This run uses the IHP SG13G2 PDK with a modified .lib file. The gates' delay, capacitance and power values were changed, so the results differ from those of the original IHP SG13G2. The other PDK files (.lef, .gds, wire RC) are unchanged.

`src/rtl/pipe_valid_tracker.sv`:
```
// Per-stage valid tracking for the 7-stage pipe (F1,F2,DE,EX,M1,M2,WB) with stall/flush/redirect/freeze,
// retire pulse, drain flag and stall watchdog. Optional perf counters under `PIPE_PERF_CNT_EN.
module pipe_valid_tracker #(
    parameter int STALL_TIMEOUT = 64,
    parameter int WDT_W         = 8,
    parameter int CNT_W         = 32
) (
    input  logic             clk,
    input  logic             rst_n,
    input  logic             fetch_valid,
    input  logic             mem_freeze,
    input  logic             redirect_ex,
    input  logic             stall_pc,
    input  logic             stall_f2,
    input  logic             stall_de,
    input  logic             stall_ex,
    input  logic             flush_ex,
    input  logic             flush_m1,
    output logic             f1_valid,
    output logic             f2_valid,
    output logic             de_valid,
    output logic             ex_is_a_inst,
    output logic             m1_is_a_inst,
    output logic             m2_is_a_inst,
    output logic             wb_is_a_inst,
    output logic             redirect_take,
    output logic             rear_empty,
    output logic             instret,
    output logic             deadlock_err,
    output logic [CNT_W-1:0] perf_cycles,
    output logic [CNT_W-1:0] perf_instret,
    output logic [CNT_W-1:0] perf_stall,
    output logic [CNT_W-1:0] perf_bubble
);

    localparam logic [WDT_W-1:0] WDT_MAX = WDT_W'(STALL_TIMEOUT);

    logic f1_q, f2_q, de_q, ex_q, m1_q, m2_q, wb_q;
    logic f1_d, f2_d, de_d, ex_d, m1_d, m2_d, wb_d;
    logic [WDT_W-1:0] wdt_q, wdt_d;
    logic dl_q, dl_d;

    assign redirect_take = redirect_ex & ex_q & ~stall_ex & ~mem_freeze;
    assign instret       = wb_q & ~mem_freeze;
    assign rear_empty    = ~(ex_q | m1_q | m2_q | wb_q);

    assign f1_valid     = f1_q;
    assign f2_valid     = f2_q;
    assign de_valid     = de_q;
    assign ex_is_a_inst = ex_q;
    assign m1_is_a_inst = m1_q;
    assign m2_is_a_inst = m2_q;
    assign wb_is_a_inst = wb_q;
    assign deadlock_err = dl_q;

    always_comb begin
        f1_d = f1_q;
        f2_d = f2_q;
        de_d = de_q;
        ex_d = ex_q;
        m1_d = m1_q;
        m2_d = m2_q;
        wb_d = wb_q;
        if (!mem_freeze) begin
            // A stage that is not stalled takes its predecessor, or a bubble if the predecessor is held.
            if (!stall_pc) f1_d = fetch_valid;
            if (!stall_f2) f2_d = stall_pc ? 1'b0 : f1_q;
            if (!stall_de) de_d = stall_f2 ? 1'b0 : f2_q;
            if (!stall_ex) ex_d = stall_de ? 1'b0 : de_q;
            if (flush_ex)  ex_d = 1'b0;
            m1_d = (flush_m1 | stall_ex) ? 1'b0 : ex_q;
            m2_d = m1_q;
            wb_d = m2_q;
            if (redirect_take) begin
                f1_d = 1'b0;
                f2_d = 1'b0;
                de_d = 1'b0;
            end
        end
    end

    always_comb begin
        wdt_d = wdt_q;
        dl_d  = dl_q;
        if (!mem_freeze) begin
            if (stall_pc) begin
                if (wdt_q != WDT_MAX) wdt_d = wdt_q + 1'b1;
                if (wdt_q == WDT_MAX - 1'b1) dl_d = 1'b1;
            end else begin
                wdt_d = '0;
            end
        end
    end

    always_ff @(posedge clk or negedge rst_n) begin
        if (!rst_n) begin
            f1_q  <= 1'b0;
            f2_q  <= 1'b0;
            de_q  <= 1'b0;
            ex_q  <= 1'b0;
            m1_q  <= 1'b0;
            m2_q  <= 1'b0;
            wb_q  <= 1'b0;
            wdt_q <= '0;
            dl_q  <= 1'b0;
        end else begin
            f1_q  <= f1_d;
            f2_q  <= f2_d;
            de_q  <= de_d;
            ex_q  <= ex_d;
            m1_q  <= m1_d;
            m2_q  <= m2_d;
            wb_q  <= wb_d;
            wdt_q <= wdt_d;
            dl_q  <= dl_d;
        end
    end

`ifdef PIPE_PERF_CNT_EN
    logic [CNT_W-1:0] cyc_q, ret_q, stl_q, bub_q;
    logic             bubble_ev;

    // Several bubble sources in one cycle still count as a single event.
    assign bubble_ev = (flush_ex | flush_m1 | redirect_take) & ~mem_freeze;

    always_ff @(posedge clk or negedge rst_n) begin
        if (!rst_n) begin
            cyc_q <= '0;
            ret_q <= '0;
            stl_q <= '0;
            bub_q <= '0;
        end else begin
            cyc_q <= cyc_q + 1'b1;
            if (instret) ret_q <= ret_q + 1'b1;
            if (stall_pc && !mem_freeze) stl_q <= stl_q + 1'b1;
            if (bubble_ev) bub_q <= bub_q + 1'b1;
        end
    end

    assign perf_cycles  = cyc_q;
    assign perf_instret = ret_q;
    assign perf_stall   = stl_q;
    assign perf_bubble  = bub_q;
`else
    assign perf_cycles  = '0;
    assign perf_instret = '0;
    assign perf_stall   = '0;
    assign perf_bubble  = '0;
`endif

endmodule

```
`config.mk`:
```
export PLATFORM = ihp-sg13g2
export DESIGN_NAME = pipe_valid_tracker
export DESIGN_NICKNAME = d
export VERILOG_FILES = /design/src/rtl/pipe_valid_tracker.sv
export SDC_FILE = /design/constraint.sdc
export NUM_CORES = 1
export LEC_CHECK = 0
export BUFFER_PORTS_ARGS = -buffer_cell sg13g2_buf_4
export CAP_MARGIN = 20
export CORE_UTILIZATION = 43
export CTS_CLUSTER_DIAMETER = 50
export DETAILED_ROUTE_END_ITERATION = 6
export HOLD_SLACK_MARGIN = 0.1
export LIB_FILES = /design/modified/sg13g2_stdcell_typ_1p20V_25C.lib
export PLACE_DENSITY = 0.89
export SLEW_MARGIN = 25
export SYNTH_ARGS = -nofsm -noshare
export SYNTH_HDL_FRONTEND = slang
export SYNTH_SLANG_ARGS = --single-unit
```
`constraint.sdc`:
```
create_clock -name clk -period 3.5 [get_ports clk]
set_input_delay 0.175 -clock clk [delete_from_list [all_inputs] [get_ports clk]]
set_output_delay 0.175 -clock clk [all_outputs]
set_load 0.01 [all_outputs]
```
`ihp-sg13g2_excerpts/config.mk`:
```
# From ihp-sg13g2/config.mk (excerpt)
# A value set with ?= is a default, which the design's own settings replace.
export DONT_USE_CELLS += \
sg13g2_lgcp_1 \
sg13g2_sighold \
sg13g2_slgcp_1 \
sg13g2_dfrbp_2
export CORE_MARGIN ?= 17.5
export PLACE_DENSITY ?= 0.65
export MIN_ROUTING_LAYER    ?= Metal2
export MAX_ROUTING_LAYER    ?= Metal5
```
`ihp-sg13g2_excerpts/tech.lef`:
```
# From ihp-sg13g2/lef/sg13g2_tech.lef (excerpt)
LAYER Metal2
  TYPE ROUTING ;
  DIRECTION VERTICAL ;
  PITCH 0.48 ;
  WIDTH 0.20 ;
END Metal2
LAYER Metal3
  TYPE ROUTING ;
  DIRECTION HORIZONTAL ;
  PITCH 0.42 ;
  WIDTH 0.20 ;
END Metal3
LAYER Metal4
  TYPE ROUTING ;
  DIRECTION VERTICAL ;
  PITCH 0.48 ;
  WIDTH 0.20 ;
END Metal4
LAYER Metal5
  TYPE ROUTING ;
  DIRECTION HORIZONTAL ;
  PITCH 0.42 ;
  WIDTH 0.20 ;
END Metal5
# From ihp-sg13g2/lef/sg13g2_stdcell.lef (excerpt)
SITE CoreSite
  CLASS CORE ;
  SIZE 0.48 BY 3.78 ;
END CoreSite
```
`ihp-sg13g2_excerpts/setRC.tcl`:
```
# From ihp-sg13g2/setRC.tcl (excerpt)
# kohm/um and pF/um, for estimates until the routed wires are extracted.
set_layer_rc -layer Metal2 -resistance 2.53519E-03 -capacitance 1.69121E-04
set_layer_rc -layer Metal3 -resistance 1.54329E-03 -capacitance 1.82832E-04
set_layer_rc -layer Metal4 -resistance 6.31424E-04 -capacitance 1.66454E-04
set_layer_rc -layer Metal5 -resistance 6.84051E-04 -capacitance 8.57431E-05
set_wire_rc -signal -resistance 2.07259E-03 -capacitance 1.73072E-04
set_wire_rc -clock -resistance 2.48603E-03 -capacitance 1.44812E-04
```
`ihp-sg13g2_excerpts/modified/cells.lib`:
```
/* modified .lib (not the original values) */
/* An excerpt, not the whole library; the values are the modified ones that the flow read. Cells:
   for some kinds of gate, the type with the most total area after synthesis of run 1. Some cells of
   the worst setup path after synthesis of run 1 are included. Delay tables are given for some arcs
   of that path, cut to the rows and columns near its slews and loads. Further tables are examples,
   with their first few index points only. Everything else is left out. */
/* /design/modified/sg13g2_stdcell_typ_1p20V_25C.lib (modified) */
library (sg13g2_stdcell_typ_1p20V_25C) {
  delay_model : table_lookup;
  capacitive_load_unit (1,pf);
  leakage_power_unit : "1pW";
  time_unit : "1ns";
  voltage_unit : "1V";
  nom_voltage : 1.2;
  power_lut_template (POWER_7x7ds1) {
    variable_1 : input_transition_time;
    variable_2 : total_output_net_capacitance;
  }
  lu_table_template (TIMING_DELAY_7x7ds1) {
    variable_1 : input_net_transition;
    variable_2 : total_output_net_capacitance;
  }
  power_lut_template (passive_POWER_7x1ds1) {
    variable_1 : input_transition_time;
  }
  cell (sg13g2_a21o_1) {
    area : 12.7008;
    cell_leakage_power : 120.305;
    pin (X) {
      direction : "output";
      function : "((A1*A2)+B1)";
      max_capacitance : 0.3;
      timing () {
        related_pin : "A1";
        timing_sense : positive_unate;
        timing_type : combinational;
        cell_rise (TIMING_DELAY_7x7ds1) {
          index_1 ("0.0186, 0.0966");
          index_2 ("0.001, 0.0234");
          values ( \
            "0.119538, 0.224161", \
            "0.172632, 0.277439" \
          );
        }
      }
    }
    pin (A1) {
      direction : "input";
      capacitance : 0.00342415;
      rise_capacitance : 0.00341457;
      fall_capacitance : 0.00343374;
    }
    pin (A2) {
      direction : "input";
      capacitance : 0.00353725;
      rise_capacitance : 0.00359275;
      fall_capacitance : 0.00348173;
    }
    pin (B1) {
      direction : "input";
      capacitance : 0.00331585;
      rise_capacitance : 0.00339691;
      fall_capacitance : 0.00323481;
    }
  }
  cell (sg13g2_and4_2) {
    area : 16.3296;
    cell_leakage_power : 164.641;
    pin (X) {
      direction : "output";
      function : "(A*B*C*D)";
      max_capacitance : 0.6;
      timing () {
        related_pin : "D";
        timing_sense : positive_unate;
        timing_type : combinational;
        cell_rise (TIMING_DELAY_7x7ds1) {
          index_1 ("0.0186, 0.0966, 0.174");
          index_2 ("0.001, 0.0468, 0.078");
          values ( \
            "0.258705, 0.411089, 0.484241", \
            "0.302764, 0.455723, 0.529358", \
            "0.3362, 0.490391, 0.563774" \
          );
        }
      }
    }
    pin (A) {
      direction : "input";
      capacitance : 0.00249235;
      rise_capacitance : 0.0024832;
      fall_capacitance : 0.00250152;
    }
    pin (B) {
      direction : "input";
      capacitance : 0.00261721;
      rise_capacitance : 0.00265831;
      fall_capacitance : 0.00257612;
    }
    pin (C) {
      direction : "input";
      capacitance : 0.00261491;
      rise_capacitance : 0.00266573;
      fall_capacitance : 0.00256409;
    }
    pin (D) {
      direction : "input";
      capacitance : 0.00262196;
      rise_capacitance : 0.00268266;
      fall_capacitance : 0.00256125;
    }
  }
  cell (sg13g2_buf_1) {
    area : 7.2576;
    cell_leakage_power : 88.2536;
    pin (X) {
      direction : "output";
      function : "A";
      max_capacitance : 0.3;
      internal_power () {
        related_pin : "A";
        rise_power (POWER_7x7ds1) {
          index_1 ("0.0186, 0.0966, 0.174");
          index_2 ("0.001, 0.0234");
          values ( \
            "0.00720017, 0.00771677", \
            "0.00685824, 0.00728168", \
            "0.00690611, 0.00721674" \
          );
        }
      }
    }
    pin (A) {
      direction : "input";
      capacitance : 0.00199178;
      rise_capacitance : 0.0020176;
      fall_capacitance : 0.00196596;
    }
  }
  cell (sg13g2_buf_8) {
    area : 23.5872;
    pin (X) {
      direction : "output";
      function : "A";
      max_capacitance : 2.4;
      timing () {
        related_pin : "A";
        timing_sense : positive_unate;
        timing_type : combinational;
        cell_rise (TIMING_DELAY_7x7ds1) {
          index_1 ("0.0186, 0.0966");
          index_2 ("0.001, 0.1872");
          values ( \
            "0.0787773, 0.181483", \
            "0.132087, 0.23645" \
          );
        }
      }
    }
    pin (A) {
      direction : "input";
      capacitance : 0.00753789;
      rise_capacitance : 0.00766379;
      fall_capacitance : 0.00741199;
    }
  }
  cell (sg13g2_dfrbpq_1) {
    area : 48.9888;
    cell_leakage_power : 285.889;
    pin (Q) {
      direction : "output";
      function : "IQ";
      max_capacitance : 0.3;
      timing () {
        related_pin : "CLK";
        timing_sense : non_unate;
        timing_type : rising_edge;
        cell_rise (TIMING_DELAY_7x7ds1) {
          index_1 ("0.0186, 0.0966");
          index_2 ("0.001, 0.0234, 0.039");
          values ( \
            "0.189138, 0.268083, 0.320495", \
            "0.234598, 0.314239, 0.366792" \
          );
        }
      }
    }
    pin (CLK) {
      direction : "input";
      capacitance : 0.00351749;
      rise_capacitance : 0.00377107;
      fall_capacitance : 0.00322165;
      internal_power () {
        rise_power (passive_POWER_7x1ds1) {
          index_1 ("0.0186, 0.0966, 0.174");
          values ( \
            "0.00961072, 0.00927463, 0.0092976" \
          );
        }
      }
    }
    pin (D) {
      direction : "input";
      capacitance : 0.00180292;
      rise_capacitance : 0.0017901;
      fall_capacitance : 0.00181574;
    }
    pin (RESET_B) {
      direction : "input";
      capacitance : 0.00646006;
      rise_capacitance : 0.00647267;
      fall_capacitance : 0.00644954;
    }
    ff (IQ,IQN) {
      clear : "RESET_B'";
      clocked_on : "CLK";
      next_state : "D";
    }
  }
  cell (sg13g2_inv_1) {
    area : 5.4432;
    cell_leakage_power : 36.5419;
    pin (Y) {
      direction : "output";
      function : "!(A)";
      max_capacitance : 0.3;
      timing () {
        related_pin : "A";
        timing_sense : negative_unate;
        timing_type : combinational;
        cell_rise (TIMING_DELAY_7x7ds1) {
          index_1 ("0.0186, 0.0966");
          index_2 ("0.001, 0.0234, 0.039");
          values ( \
            "0.0425689, 0.175737, 0.265244", \
            "0.0824551, 0.263675, 0.356748" \
          );
        }
      }
    }
    pin (A) {
      direction : "input";
      capacitance : 0.00289612;
      rise_capacitance : 0.00294839;
      fall_capacitance : 0.00284387;
    }
  }
  cell (sg13g2_mux2_1) {
    area : 18.144;
    cell_leakage_power : 192.144;
    pin (X) {
      direction : "output";
      function : "(!S*A0)+(S*A1)";
      max_capacitance : 0.3;
      timing () {
        related_pin : "A0";
        timing_sense : positive_unate;
        timing_type : combinational;
        cell_rise (TIMING_DELAY_7x7ds1) {
          index_1 ("0.0186, 0.0966, 0.174");
          index_2 ("0.001, 0.0234, 0.039");
          values ( \
            "0.132974, 0.251837, 0.32655", \
            "0.192748, 0.312171, 0.387047", \
            "0.233424, 0.35435, 0.429466" \
          );
        }
      }
    }
    pin (A0) {
      direction : "input";
      capacitance : 0.00250249;
      rise_capacitance : 0.00254071;
      fall_capacitance : 0.00246427;
    }
    pin (A1) {
      direction : "input";
      capacitance : 0.00259615;
      rise_capacitance : 0.00263421;
      fall_capacitance : 0.00255809;
    }
    pin (S) {
      direction : "input";
      capacitance : 0.00454528;
      rise_capacitance : 0.00458693;
      fall_capacitance : 0.00450363;
    }
  }
  cell (sg13g2_nand3_1) {
    area : 9.072;
    cell_leakage_power : 65.3886;
    pin (Y) {
      direction : "output";
      function : "!(A*B*C)";
      max_capacitance : 0.3;
      timing () {
        related_pin : "C";
        timing_sense : negative_unate;
        timing_type : combinational;
        cell_rise (TIMING_DELAY_7x7ds1) {
          index_1 ("0.0186, 0.0966");
          index_2 ("0.001, 0.0234");
          values ( \
            "0.0555543, 0.169733", \
            "0.109304, 0.247078" \
          );
        }
      }
      internal_power () {
        related_pin : "C";
        rise_power (POWER_7x7ds1) {
          index_1 ("0.0186, 0.0966");
          index_2 ("0.001, 0.0234, 0.039");
          values ( \
            "0.00270091, 0.0027146, 0.0026691", \
            "0.00245709, 0.00259207, 0.00258541" \
          );
        }
      }
    }
    pin (A) {
      direction : "input";
      capacitance : 0.00365731;
      rise_capacitance : 0.00370299;
      fall_capacitance : 0.00361163;
    }
    pin (B) {
      direction : "input";
      capacitance : 0.00382205;
      rise_capacitance : 0.00395594;
      fall_capacitance : 0.00368817;
    }
    pin (C) {
      direction : "input";
      capacitance : 0.00378355;
      rise_capacitance : 0.00393732;
      fall_capacitance : 0.00362977;
    }
  }
  cell (sg13g2_nor4_1) {
    area : 10.8864;
    cell_leakage_power : 82.8023;
    pin (Y) {
      direction : "output";
      function : "!(A+B+C+D)";
      max_capacitance : 0.3;
      timing () {
        related_pin : "A";
        timing_sense : negative_unate;
        timing_type : combinational;
        cell_rise (TIMING_DELAY_7x7ds1) {
          index_1 ("0.0186, 0.0966");
          index_2 ("0.001, 0.0234, 0.039");
          values ( \
            "0.174964, 0.577729, 0.854615", \
            "0.213153, 0.617096, 0.894683" \
          );
        }
      }
    }
    pin (A) {
      direction : "input";
      capacitance : 0.00337503;
      rise_capacitance : 0.00333621;
      fall_capacitance : 0.00341383;
    }
    pin (B) {
      direction : "input";
      capacitance : 0.00339339;
      rise_capacitance : 0.00338307;
      fall_capacitance : 0.0034037;
    }
    pin (C) {
      direction : "input";
      capacitance : 0.00335873;
      rise_capacitance : 0.00337437;
      fall_capacitance : 0.00334308;
    }
    pin (D) {
      direction : "input";
      capacitance : 0.00320083;
      rise_capacitance : 0.00330464;
      fall_capacitance : 0.00309702;
    }
  }
  cell (sg13g2_o21ai_1) {
    area : 9.072;
    cell_leakage_power : 75.984;
    pin (Y) {
      direction : "output";
      function : "!((A1+A2)*B1)";
      max_capacitance : 0.3;
      timing () {
        related_pin : "A1";
        timing_sense : negative_unate;
        timing_type : combinational;
        cell_rise (TIMING_DELAY_7x7ds1) {
          index_1 ("0.0186, 0.0966");
          index_2 ("0.001, 0.0234");
          values ( \
            "0.100931, 0.337677", \
            "0.143976, 0.386608" \
          );
        }
      }
    }
    pin (A1) {
      direction : "input";
      capacitance : 0.00289953;
      rise_capacitance : 0.00297919;
      fall_capacitance : 0.00281987;
    }
    pin (A2) {
      direction : "input";
      capacitance : 0.00287292;
      rise_capacitance : 0.00303368;
      fall_capacitance : 0.00271215;
    }
    pin (B1) {
      direction : "input";
      capacitance : 0.00276028;
      rise_capacitance : 0.00283767;
      fall_capacitance : 0.00268289;
    }
  }
  cell (sg13g2_or3_1) {
    area : 12.7008;
    cell_leakage_power : 87.7846;
    pin (X) {
      direction : "output";
      function : "(A+B+C)";
      max_capacitance : 0.3;
      timing () {
        related_pin : "C";
        timing_sense : positive_unate;
        timing_type : combinational;
        cell_fall (TIMING_DELAY_7x7ds1) {
          index_1 ("0.0966, 0.174, 0.3294");
          index_2 ("0.001, 0.0234, 0.039");
          values ( \
            "0.275545, 0.422518, 0.496823", \
            "0.320512, 0.470034, 0.545259", \
            "0.388803, 0.542605, 0.617965" \
          );
        }
      }
    }
    pin (A) {
      direction : "input";
      capacitance : 0.00285365;
      rise_capacitance : 0.00286529;
      fall_capacitance : 0.00284203;
    }
    pin (B) {
      direction : "input";
      capacitance : 0.00278039;
      rise_capacitance : 0.00282082;
      fall_capacitance : 0.00273997;
    }
    pin (C) {
      direction : "input";
      capacitance : 0.00264339;
      rise_capacitance : 0.00274933;
      fall_capacitance : 0.00253746;
    }
  }
  cell (sg13g2_tielo) {
    area : 7.2576;
    cell_leakage_power : 26.6101;
    pin (L_LO) {
      direction : "output";
      function : "0";
    }
  }
}
```
The following results are with the modified .lib, not the original.
; ---- Word-level counts from Yosys, hierarchy flattened
; Cells that the tools add are included.
[op_classes]
n_addsub = 1
n_eq_ne = 7
mux = 14
bitwise = 11
n_reduce_logical = 6
[ops]
columns = op, n
row1 = $mux W8, 2
row2 = $mux W1, 12
row3 = $ne A2 B1 Y1 const B, 5
row4 = $reduce_and A2 Y1, 5
row5 = $add A8 B1 Y8 const B, 1
row6 = $eq A8 B6 Y1 const B, 1
row7 = $ne A8 B7 Y1 const B, 1
row8 = $and A1 B1 Y1, 4
row9 = $or A1 B1 Y1, 4
row10 = $not A1 Y1, 3
row11 = $reduce_and A3 Y1, 1
[word_totals]
ff_bits = 16
input_bits = 11
output_inout_bits = 139
elab_cells = 48

; ---- Longest topological paths before layout
; Gate-level depths: netlist of run 1.
[depth]
depth_word = 5
ltp_mapped = 5
mapped_depth_nobuf = 4

; ---- Least setup slack after synthesis of run 1
; Ideal clock, no wire load.
[synth_path]
kind = reg2reg
startpoint = register wdt_q[2]
endpoint = register wdt_q[6]
setup_ns = 0.164
arrival_ns = 1.305
required_ns = 3.336
setup_slack_ns = 2.031
stages_incl_launch_ff = 6
path_buffers = 1
synth_period_minus_slack_ns = 1.469
path_cell_list = dfrbpq_1 -> buf_8 -> and4_2 -> nand3_1 -> or3_1 -> nand3_1
[synth_between]
elab_chain_cells = 3
elab_cells_between_ends = 6
cone_classes = add/sub: 1 / eq/ne: 2 / mux: 2 / reduce/logical: 1
[synth_rtl]
columns = element, line
row1 = from (decl), 40  ; logic [WDT_W-1:0] wdt_q, wdt_d;
row2 = from (signal assigned), 114  ; wdt_q <= wdt_d;
row3 = $add A8 B1 Y8 or $ne A8 B7 Y1 (tied branches), 87  ; if (wdt_q != WDT_MAX) wdt_d = wdt_q + 1'b1;
row4 = $mux W8 or $ne A2 B1 Y1 (tied branches), -
row5 = $mux W8 or $reduce_and A2 Y1 (tied branches), -
; Several ways; a longest one is shown, not always the timed one. The select of a mux whose other input is x is not followed.
; A chain may end at the register's enable or synchronous reset.

; ---- Final worst setup path of run 1
[layout_path]
startpoint = register ex_q (netlist: ex_is_a_inst)
endpoint = output redirect_take
[layout_between]
elab_chain_cells = 3
[layout_rtl]
columns = element, line
row1 = from (decl), 38  ; logic f1_q, f2_q, de_q, ex_q, m1_q, m2_q, wb_q;
row2 = from (signal assigned), 100  ; ex_q <= 1'b0;
row3 = from (signal assigned), 110  ; ex_q <= ex_d;
row4 = $and A1 B1 Y1 (3 in a row), 43  ; assign redirect_take = redirect_ex & ex_q & ~stall_ex & ~mem_freeze;
row5 = to (decl), 26  ; output logic redirect_take,
; No other way between the ends.

; ---- Use of the excerpt's cells after synthesis of run 1
[synth_cell_usage]
columns = lib_cell, n, total_area_um2
row1 = buf_1, 130, 943.5
row2 = dfrbpq_1, 16, 783.8
row3 = nand3_1, 9, 81.6
row4 = o21ai_1, 9, 81.6
row5 = mux2_1, 3, 54.4
row6 = buf_8, 2, 47.2
row7 = inv_1, 8, 43.5
row8 = nor4_1, 4, 43.5
row9 = a21o_1, 3, 38.1
row10 = or3_1, 2, 25.4
row11 = and4_2, 1, 16.3
row12 = tielo, 1, 7.3
row13 = types not in the excerpt (15), 34, 328.3
row14 = all cells, 222, 2494.7

; ---- Slew, load and delay along the worst setup path after synthesis of run 1
; Ideal clock, no wire load.
[synth_path_start]
kind = reg2reg
launch_clk_at_ns = 0.0000
[synth_arcs]
columns = lib_cell, arc, edges, in_slew_ns, fanout, load_pF, cell_delay_ns, t_out_ns
row1 = dfrbpq_1, CLK -> Q, rise -> rise, 0.0000, 1, 0.0077, 0.2017, 0.2017
row2 = buf_8, A -> X, rise -> rise, 0.0517, 7, 0.0238, 0.1141, 0.3158
row3 = and4_2, D -> X, rise -> rise, 0.0379, 3, 0.0118, 0.3055, 0.6213
row4 = nand3_1, C -> Y, rise -> fall, 0.0928, 3, 0.0093, 0.2363, 0.8576
row5 = or3_1, C -> X, fall -> fall, 0.1936, 1, 0.0036, 0.3468, 1.2044
row6 = nand3_1, C -> Y, fall -> rise, 0.0772, 1, 0.0018, 0.1006, 1.3050
[synth_path_end]
arrival_ns = 1.3050
required_ns = 3.3356
setup_slack_ns = 2.0306

The following results are with the modified .lib, not the original.
==> results of run 1 <==
==> sequential cells by signal, summed over array words and instances (netlist names) <==
signal / count
m2_is_a_inst: 1
wdt_q: 8
f1_valid: 1
de_valid: 1
m1_is_a_inst: 1
deadlock_err: 1
f2_valid: 1
wb_is_a_inst: 1
ex_is_a_inst: 1
==> critical path, cell delays in order, from the launching register on <==
cell and delay, ns:
dfrbpq_1 0.29, nand3b_1 0.47, nor2_1 0.20, buf_4 0.22
==> power by group <==
group	internal [mW]	switching, mW	total [mW]
logic	0.0376	0.0583	0.0959
clock network	0.0658	0.0438	0.110
registers	0.237	0.0174	0.255
total	0.341	0.120	0.460
==> routing by layer <==
metal,vias to the layer above,global-route usage
Metal2,385,0.153
Metal5,-,0
Metal3,7,0.0935
Metal4,0,0
Metal1,521,-
==> worst max-delay path by stage <==
stage / from / end / slack, ns / depth (start not counted)
finish: ex_is_a_inst / redirect_take / 1.89 / 3
global route: wdt_q[0] / wdt_q[6] / 1.77 / 4
CTS: ex_is_a_inst / redirect_take / 1.89 / 3
detailed placement: wdt_q[2] / wdt_q[6] / 1.94 / 4
global placement: wdt_q[0] / wdt_q[6] / 1.98 / 4
floorplan: wdt_q[2] / wdt_q[6] / 2.03 / 5
==> metrics by stage <==
stage / area, µm² / util / setup slack [ns] / power, mW
2_1_floorplan: 3420 / - / 2.03 / 0.358
3_3_place_gp: 2760 / 0.506 / 1.98 / 0.343
3_5_place_dp: 2760 / 0.506 / 1.94 / 0.346
4_1_cts: 2830 / 0.520 / 1.89 / 0.456
5_1_grt: 2830 / 0.520 / 1.77 / 0.485
6_report: 2830 / 0.520 / 1.89 / 0.460
==> placed cells by master, fill, tap and decap left out, drive strengths merged <==
cell / netlist / final
inv: 8 / 8
buf: 133 / 31
or3: 2 / 2
nand4: 2 / 2
nand3: 9 / 9
a21oi: 4 / 4
and2: 1 / 1
tielo: 1 / 128
or2: 1 / 1
nand2: 6 / 6
or4: 1 / 1
nor2b: 3 / 3
o21ai: 9 / 9
dfrbpq: 16 / 16
a22oi: 2 / 2
mux2: 4 / 4
a21o: 3 / 3
nand2b: 2 / 2
nand3b: 3 / 3
and4: 1 / 1
nor2: 5 / 5
nor3: 2 / 2
nor4: 4 / 4
==> cell families (layout without fill, tap and decap cells) <==
kind of cell,after synthesis,count (layout),synth area share
other,1,128,0.00291
multiplexers,4,4,0.0298
flip-flops,16,16,0.314
AO/OA/AOI/OAI,18,18,0.0712
AND/OR/NAND/NOR,42,42,0.164
buffers and inverters,141,39,0.418
==> cell type report <==
| cell class | instances | area [µm²] |
|---|---|---|
| fill | 314 | 2620 |
| clock buffer | 5 | 72.6 |
| tie | 128 | 929 |
| inverter | 8 | 43.5 |
| timing repair buffer | 26 | 341 |
| multi-input combinational | 64 | 660 |
| sequential | 16 | 784 |
==> results.py, run 1 <==
metrics = {
    "outcome": {
        "outcome": "complete, no violations",
    },
    "synthesis": {
        "synth_area_leaders": "buf_1 38%, dfrbpq_1 31%, nand3_1 3.3%",
        "netlist_instances": 222,
        "synth.most_common_cell": "buf_1",
        "ys.flop_type": "dfrbpq_1",
        "ys_warn_count": 1,
        "ys_seq_area_frac": 0.314,
        "syn_area_um2": 2490,
        "synth_top_area_cell": "buf_1",
        "synth_top_area_frac": 0.378,
        "yosys-top-cells-count": "130 x buf_1, 16 x dfrbpq_1, 9 x nand3_1, 9 x o21ai_1, 8 x inv_1",
        "synth.distinct_cells": 27,
        "syn_avg_cell_area_um2": 11.2,
        "ys_ff_latch": 16,
    },
    "finish": {
        "nets": 260,
        "syn_to_final_growth_pct": 13.5,
        "diodes": 0,
        "layout-drive-gt1-share": 0.117,
        "stdcell_count": 247,
    },
    "grt": {
        "grt_overflow_total": 0,
        "grt_start_max_net_pins": 9,
        "grt_pass1_wl_um": 7780,
        "grt_usage": 0.0598,
        "antenna_found_initial": 0,
        "grt_pass1_vias": 994,
    },
    "sta": {
        "timing.fmax_mhz": 619,
        "worst_slew_pin_slew_ns": 0.450,
        "period_minus_slack_ns": 1.61,
        "drv_slew": 0,
        "tns_ns": 0,
        "finalCritPeriodShare": 0.461,
        "setup_violations": 0,
        "maxSlewHeadroom": 0.821,
        "drv_fanout": 0,
        "finalClockSkew_ns": 0.00347,
        "hold_viol": 0,
        "rsz0062_at_grt": "false",
        "timing.hold.ws_ns": 0.139,
    },
    "clocking": {
        "cts_tree": "built",
        "postCtsHoldBufs": 0,
        "clk_latency_ns": 0.27,
        "cts_resized": 0,
        "htreeDepth": 2,
        "cts_setup_buffers": 0,
        "cts_buffers": 5,
        "cts-root-buf": "buf_4",
        "clock-sinks": 16,
        "cts.clk_slew.worst_paths_ns": 0.05,
        "clock_path_buffers": 2,
    },
    "die": {
        "die_w_um": 111,
        "row_count": 19,
        "start_util": 0.458,
        "fp.dieH_um": 111,
        "coreArea_um2": 5450,
        "dieArea_um2": 12400,
        "tapCellCount": 0,
        "top_level_ports": 150,
    },
    "critical_path": {
        "r2r_slack_ns": 1.91,
        "crit_fanout": 6,
        "critPathCaptureType": "primary output",
        "crit_type": "flop to primary output",
        "r2r_cells": 4,
        "worstSetupStartpointType": "flop",
        "crit_arrival_ns": 1.44,
        "r2r_start": "wdt_q[2]",
        "r2r-end": "wdt_q[6]",
        "cp.required_ns": 3.32,
    },
    "pwr": {
        "power.leakage_nw": 86.8,
        "vdd_ir_drop_max_uv": 935,
        "cellPowerDensity_nw_per_um2": 163,
    },
    "job": {
        "cap_violations": 0,
    },
    "worst_hold_path": {
        "hold_path.class": "input port to asynchronous set/reset pin",
    },
    "place": {
        "dp_hpwl_um": 5070,
        "dpl.cell_count": 242,
        "port_buffers": 21,
        "routabilityCongestion": 0.594,
    },
    "routing": {
        "maxUsedRoutingLayer": "Metal4",
        "num_vias": 913,
        "drc": 0,
        "wl_metal2_um": 3160,
        "antenna_left": 0,
        "wirelength_um": 5700,
        "drtPass1Iterations": 4,
        "drt_iter0_drc": 41,
        "post_drt_wl_per_cell_um": 23.1,
        "wl_metal4_um": 14,
        "vias_per_cell": 3.70,
        "route.metal3.wl_um": 2520,
    },
}
Note: power is estimated with default switching activity, not from simulation.
==> run 2, diff against run 1 <==
CORE_UTILIZATION = 40   (was 43)
PLACE_DENSITY = 0.83   (was 0.89)
clock period = 1.65 ns   (was 3.5 ns; I/O delays follow)
The following results are with the modified .lib, not the original.
==> results.py, run 2 (synthesized netlist as in run 1, its figures left out) <==
metrics = {
    "routing": {
        "num_vias": 900,
        "drc": 0,
        "antenna_left": 0,
        "drt_iter0_drc": 58,
        "drtPass1Iterations": 3,
        "vias_per_cell": 3.54,
        "post_drt_wl_per_cell_um": 22.2,
        "wirelength_um": 5650,
    },
    "place": {
        "post-place-ws_ns": 0.114,
        "dp_hpwl_um": 5070,
        "place_area_um2": 2780,
        "dpl.cell_count": 245,
        "routabilityCongestion": 0.595,
        "port_buffers": 21,
    },
    "job": {
        "cap_violations": 0,
    },
    "sta": {
        "tns_ns": 0,
        "rsz0062_at_grt": "false",
        "finalCritPeriodShare": 0.908,
        "drv_slew": 0,
        "timing.fmax_mhz": 667,
        "period_minus_slack_ns": 1.50,
        "maxSlewHeadroom": 0.827,
        "fin_ws_ns": 0.151,
        "setup_violations": 0,
        "drv_fanout": 0,
        "finalClockSkew_ns": 0.00413,
        "hold_viol": 0,
        "worst_slew_pin_slew_ns": 0.433,
        "timing.hold.ws_ns": 0.120,
    },
    "clocking": {
        "cts-root-buf": "buf_4",
        "htreeDepth": 2,
        "clock-sinks": 16,
        "clk_latency_ns": 0.27,
        "cts.clk_slew.worst_paths_ns": 0.05,
        "cts_resized": 0,
        "cts_buffers": 5,
        "clock_path_buffers": 2,
        "cts_tree": "built",
    },
    "finish": {
        "final_cell_mix": "128 x tielo, 26 x buf_4, 16 x dfrbpq_1",
        "design_area_um2": 2910,
        "diodes": 0,
        "largest_reg_flops": 8,
        "layout_commonest_cell": "tielo",
        "regMostFlops": "wdt_q",
        "stdcell_count": 254,
        "final_util": 0.492,
        "syn_to_final_growth_pct": 16.6,
        "layout-drive-gt1-share": 0.114,
        "nets": 267,
        "fillers": 338,
    },
    "pwr": {
        "combPwrFrac": 0.223,
        "swShare": 0.258,
        "power.total_mw": 0.985,
        "p_int_mw": 0.731,
        "vdd_ir_drop_max_uv": 3650,
        "power.leakage_nw": 99.2,
        "pwr-share-seq": 0.540,
        "cellPowerDensity_nw_per_um2": 339,
        "power_frac_clock": 0.237,
        "switchingPower_mw": 0.254,
    },
    "critical_path": {
        "crit_buf_inv": 0,
        "worstSetupStartpointType": "flop",
        "cp.required_ns": 1.76,
        "critPathSlowestCell": "or3_1",
        "crit_top_cell": "nand3_1",
        "worstSetupPathDepth": 4,
        "critPathCaptureType": "flop",
        "critPathMaxStageDelay_ns": 0.35,
        "r2r_cells": 4,
        "crit_fanout": 7,
        "crit_arrival_ns": 1.61,
        "crit_type": "flop to flop",
        "crit_family": "simple AND/OR/NAND/NOR gates",
        "path_cells": "and4_2 > nand3_1 > or3_1 > nand3_1",
    },
    "grt": {
        "grt_start_max_net_pins": 9,
        "grt_pass1_vias": 1006,
        "grt_pass1_wl_um": 7590,
        "antenna_found_initial": 0,
        "grt_overflow_total": 0,
        "grt_usage": 0.0558,
    },
    "die": {
        "start_util": 0.422,
        "dieArea_um2": 13000,
        "die_w_um": 114,
        "coreArea_um2": 5910,
        "top_level_ports": 150,
        "fp.dieH_um": 114,
        "tapCellCount": 0,
        "row_count": 20,
    },
    "outcome": {
        "outcome": "complete, no violations",
    },
    "worst_hold_path": {
        "hold_path.class": "input port to flop",
        "min_path_cells": 3,
    },
}
-- run 2: changes by cell type in the layout (fill, tap and decap cells not counted) --
cell,delta
dlygate4sd3_1,+3
buf_1,+4
-- run 2: area by class of cell --
class                           count  area (µm²)  area share
Clock buffer                        5        72.6      0.0250
Inverter                            8        43.5      0.0150
Multi-Input combinational cell     64         660       0.227
Sequential cell                    16         784       0.269
Tie cell                          128         929       0.319
Timing Repair Buffer               33         419       0.144
-- run 2: path summary, 6_finish.rpt --
| check | endpoint | start | slack (ns) |
|---|---|---|---|
| max | wdt_q[6] | wdt_q[1] | 0.15 |
| min | m1_is_a_inst | flush_m1 | 0.12 |
| max reg2reg | wdt_q[6] | wdt_q[1] | 0.15 |
| min reg2reg | deadlock_err | deadlock_err | 0.46 |
| max in group asynchronous | wdt_q[7] | rst_n | 0.57 |
| min in group asynchronous | f2_valid | rst_n | 0.58 |
-- run 2: tightest hold or removal path, cell delays in order --
cell and delay [ns]:
buf_4 0.09, nor4_1 0.06, a21o_1 0.12
-- run 2: power groups by stage --
stage	logic [mW]	clock network [mW]	registers, mW
6_report	0.219	0.234	0.532
5_1_grt	0.242	0.261	0.538
4_1_cts	0.204	0.238	0.532
3_5_place_dp	0.197	0	0.540
2_1_floorplan	0.223	0	0.536
3_3_place_gp	0.196	0	0.537
-- run 2: layer usage --
layer | up-vias | global-route usage | wire length, µm | part of all wire
Metal5 | - | 0 | 0 | 0
Metal4 | 0 | 0 | 14 | 0.0025
Metal3 | 4 | 0.0856 | 2340 | 0.41
Metal2 | 361 | 0.144 | 3300 | 0.58
Metal1 | 535 | - | - | -
-- run 2: what timing repair did --
item / in CTS / in global routing
setup buffers: 0 / 1
hold endpoints to repair: 4 / 0
hold buffers: 3 / 0
endpoints found under the setup margin: 0 / 2
==> run 3, diff against run 2 <==
CORE_ASPECT_RATIO = 0.9   (was unset)
The following results are with the modified .lib, not the original.
==> results.py, run 3 (synthesized netlist as in run 1, its figures left out) <==
metrics = {
    "grt": {
        "grt_usage": 0.0579,
        "grt_pass1_wl_um": 8140,
        "antenna_found_initial": 0,
        "grt_start_max_net_pins": 9,
        "grt_overflow_total": 0,
        "grt_pass1_vias": 1019,
    },
    "place": {
        "routabilityCongestion": 0.588,
        "post-place-ws_ns": 0.118,
        "dp_hpwl_um": 5080,
        "port_buffers": 21,
    },
    "sta": {
        "finalClockSkew_ns": 0.00231,
        "tns_ns": 0,
        "finalCritPeriodShare": 0.924,
        "setup_violations": 0,
        "drv_fanout": 0,
        "worst_slew_pin_slew_ns": 0.381,
        "period_minus_slack_ns": 1.52,
        "fin_ws_ns": 0.126,
        "hold_viol": 0,
        "timing.fmax_mhz": 656,
        "drv_slew": 0,
        "rsz0062_at_grt": "false",
        "maxSlewHeadroom": 0.848,
    },
    "critical_path": {
        "crit_arrival_ns": 1.63,
        "crit_fanout": 5,
        "critPathSlowestCell": "or3_1",
        "crit_family": "simple AND/OR/NAND/NOR gates",
        "critPathMaxStageDelay_ns": 0.38,
        "path_cells": "and4_2 > nand3_1 > or3_1 > nand3_1",
        "crit_buf_inv": 0,
        "cp.required_ns": 1.75,
        "worstSetupPathDepth": 4,
        "crit_top_cell": "nand3_1",
        "critPathCaptureType": "flop",
        "crit_type": "flop to flop",
        "worstSetupStartpointType": "flop",
        "r2r_cells": 4,
    },
    "die": {
        "tapCellCount": 0,
        "fp.dieH_um": 110,
        "die_w_um": 118,
        "row_count": 19,
        "top_level_ports": 150,
        "start_util": 0.421,
        "coreArea_um2": 5930,
        "dieArea_um2": 13000,
    },
    "finish": {
        "largest_reg_flops": 8,
        "diodes": 0,
        "layout-drive-gt1-share": 0.117,
        "regMostFlops": "wdt_q",
        "syn_to_final_growth_pct": 16.9,
        "nets": 269,
        "final_cell_mix": "128 x tielo, 26 x buf_4, 15 x dfrbpq_1, 12 x buf_1",
        "fillers": 366,
        "layout_commonest_cell": "tielo",
    },
    "worst_hold_path": {
        "hold_path.class": "input port to flop",
        "min_path_cells": 3,
    },
    "routing": {
        "num_vias": 936,
        "drc": 0,
        "vias_per_cell": 3.66,
        "drt_iter0_drc": 53,
        "wirelength_um": 5760,
        "route.metal3.wl_um": 2280,
        "antenna_left": 0,
        "wl_metal2_um": 3440,
        "post_drt_wl_per_cell_um": 22.5,
        "drtPass1Iterations": 4,
        "wl_metal4_um": 39,
    },
    "pwr": {
        "cellPowerDensity_nw_per_um2": 337,
        "power.leakage_nw": 97.6,
        "vdd_ir_drop_max_uv": 2740,
    },
    "clocking": {
        "cts-root-buf": "buf_4",
        "cts_buffers": 5,
        "htreeDepth": 2,
        "clk_latency_ns": 0.26,
        "cts_tree": "built",
        "clock-sinks": 16,
        "cts.clk_slew.worst_paths_ns": 0.05,
        "clock_path_buffers": 2,
    },
    "job": {
        "cap_violations": 0,
    },
    "outcome": {
        "outcome": "complete, no violations",
    },
}
-- run 3: layout make-up --
cell class / count / area (µm²) / share of cell area
Multi-Input combinational cell: 64 / 660 / 0.227
Sequential cell: 16 / 786 / 0.269
Inverter: 8 / 43.5 / 0.0149
Timing Repair Buffer: 35 / 425 / 0.146
Clock buffer: 5 / 72.6 / 0.0249
Tie cell: 128 / 929 / 0.319
-- run 3: worst paths after layout --
path	start	to	slack, ns
max reg2reg	wdt_q[3]	wdt_q[6]	0.13
max in group asynchronous	rst_n	wdt_q[7]	1.13
min reg2reg	deadlock_err	deadlock_err	0.46
min	mem_freeze	de_valid	0.13
min in group asynchronous	rst_n	wdt_q[1]	0.49
max	wdt_q[3]	wdt_q[6]	0.13
-- run 3: worst min-delay path: cells and delay by family --
family	cells	cell delay, ns
AND/OR/NAND/NOR	1	0.07
buffers and inverters	1	0.11
AO/OA/AOI/OAI	1	0.08
-- run 3: through the flow --
step	power [mW]	cell area (µm²)	instances	utilization	hold WS [ns]
after global placement	0.734	2790	246	0.470	0.331
after floorplan	0.759	3420	349	-	0.200
final	0.982	2920	256	0.492	0.130
after global routing	1.04	2920	256	0.492	0.127
after detailed placement	0.738	2790	246	0.470	0.333
after CTS	0.972	2890	253	0.488	0.119
-- run 3: metal layers --
layer,GRT usage,share of wire
Metal2,0.160,0.60
Metal3,0.0814,0.40
Metal4,0,0.0068
Metal5,0,0
-- run 3: timing repair --
item / 4_1_cts / 5_1_grt
hold buffers: 2 / 0
setup buffers: 0 / 3
resized for setup: 0 / 1
setup endpoints to repair: 0 / 3
hold endpoints to repair: 2 / 0
-- run 3: power by group --
group | total, mW | switching (mW) | internal, mW
logic | 0.216 | 0.129 | 0.0871
clock network | 0.230 | 0.0901 | 0.139
registers | 0.536 | 0.0315 | 0.504
total | 0.982 | 0.251 | 0.731
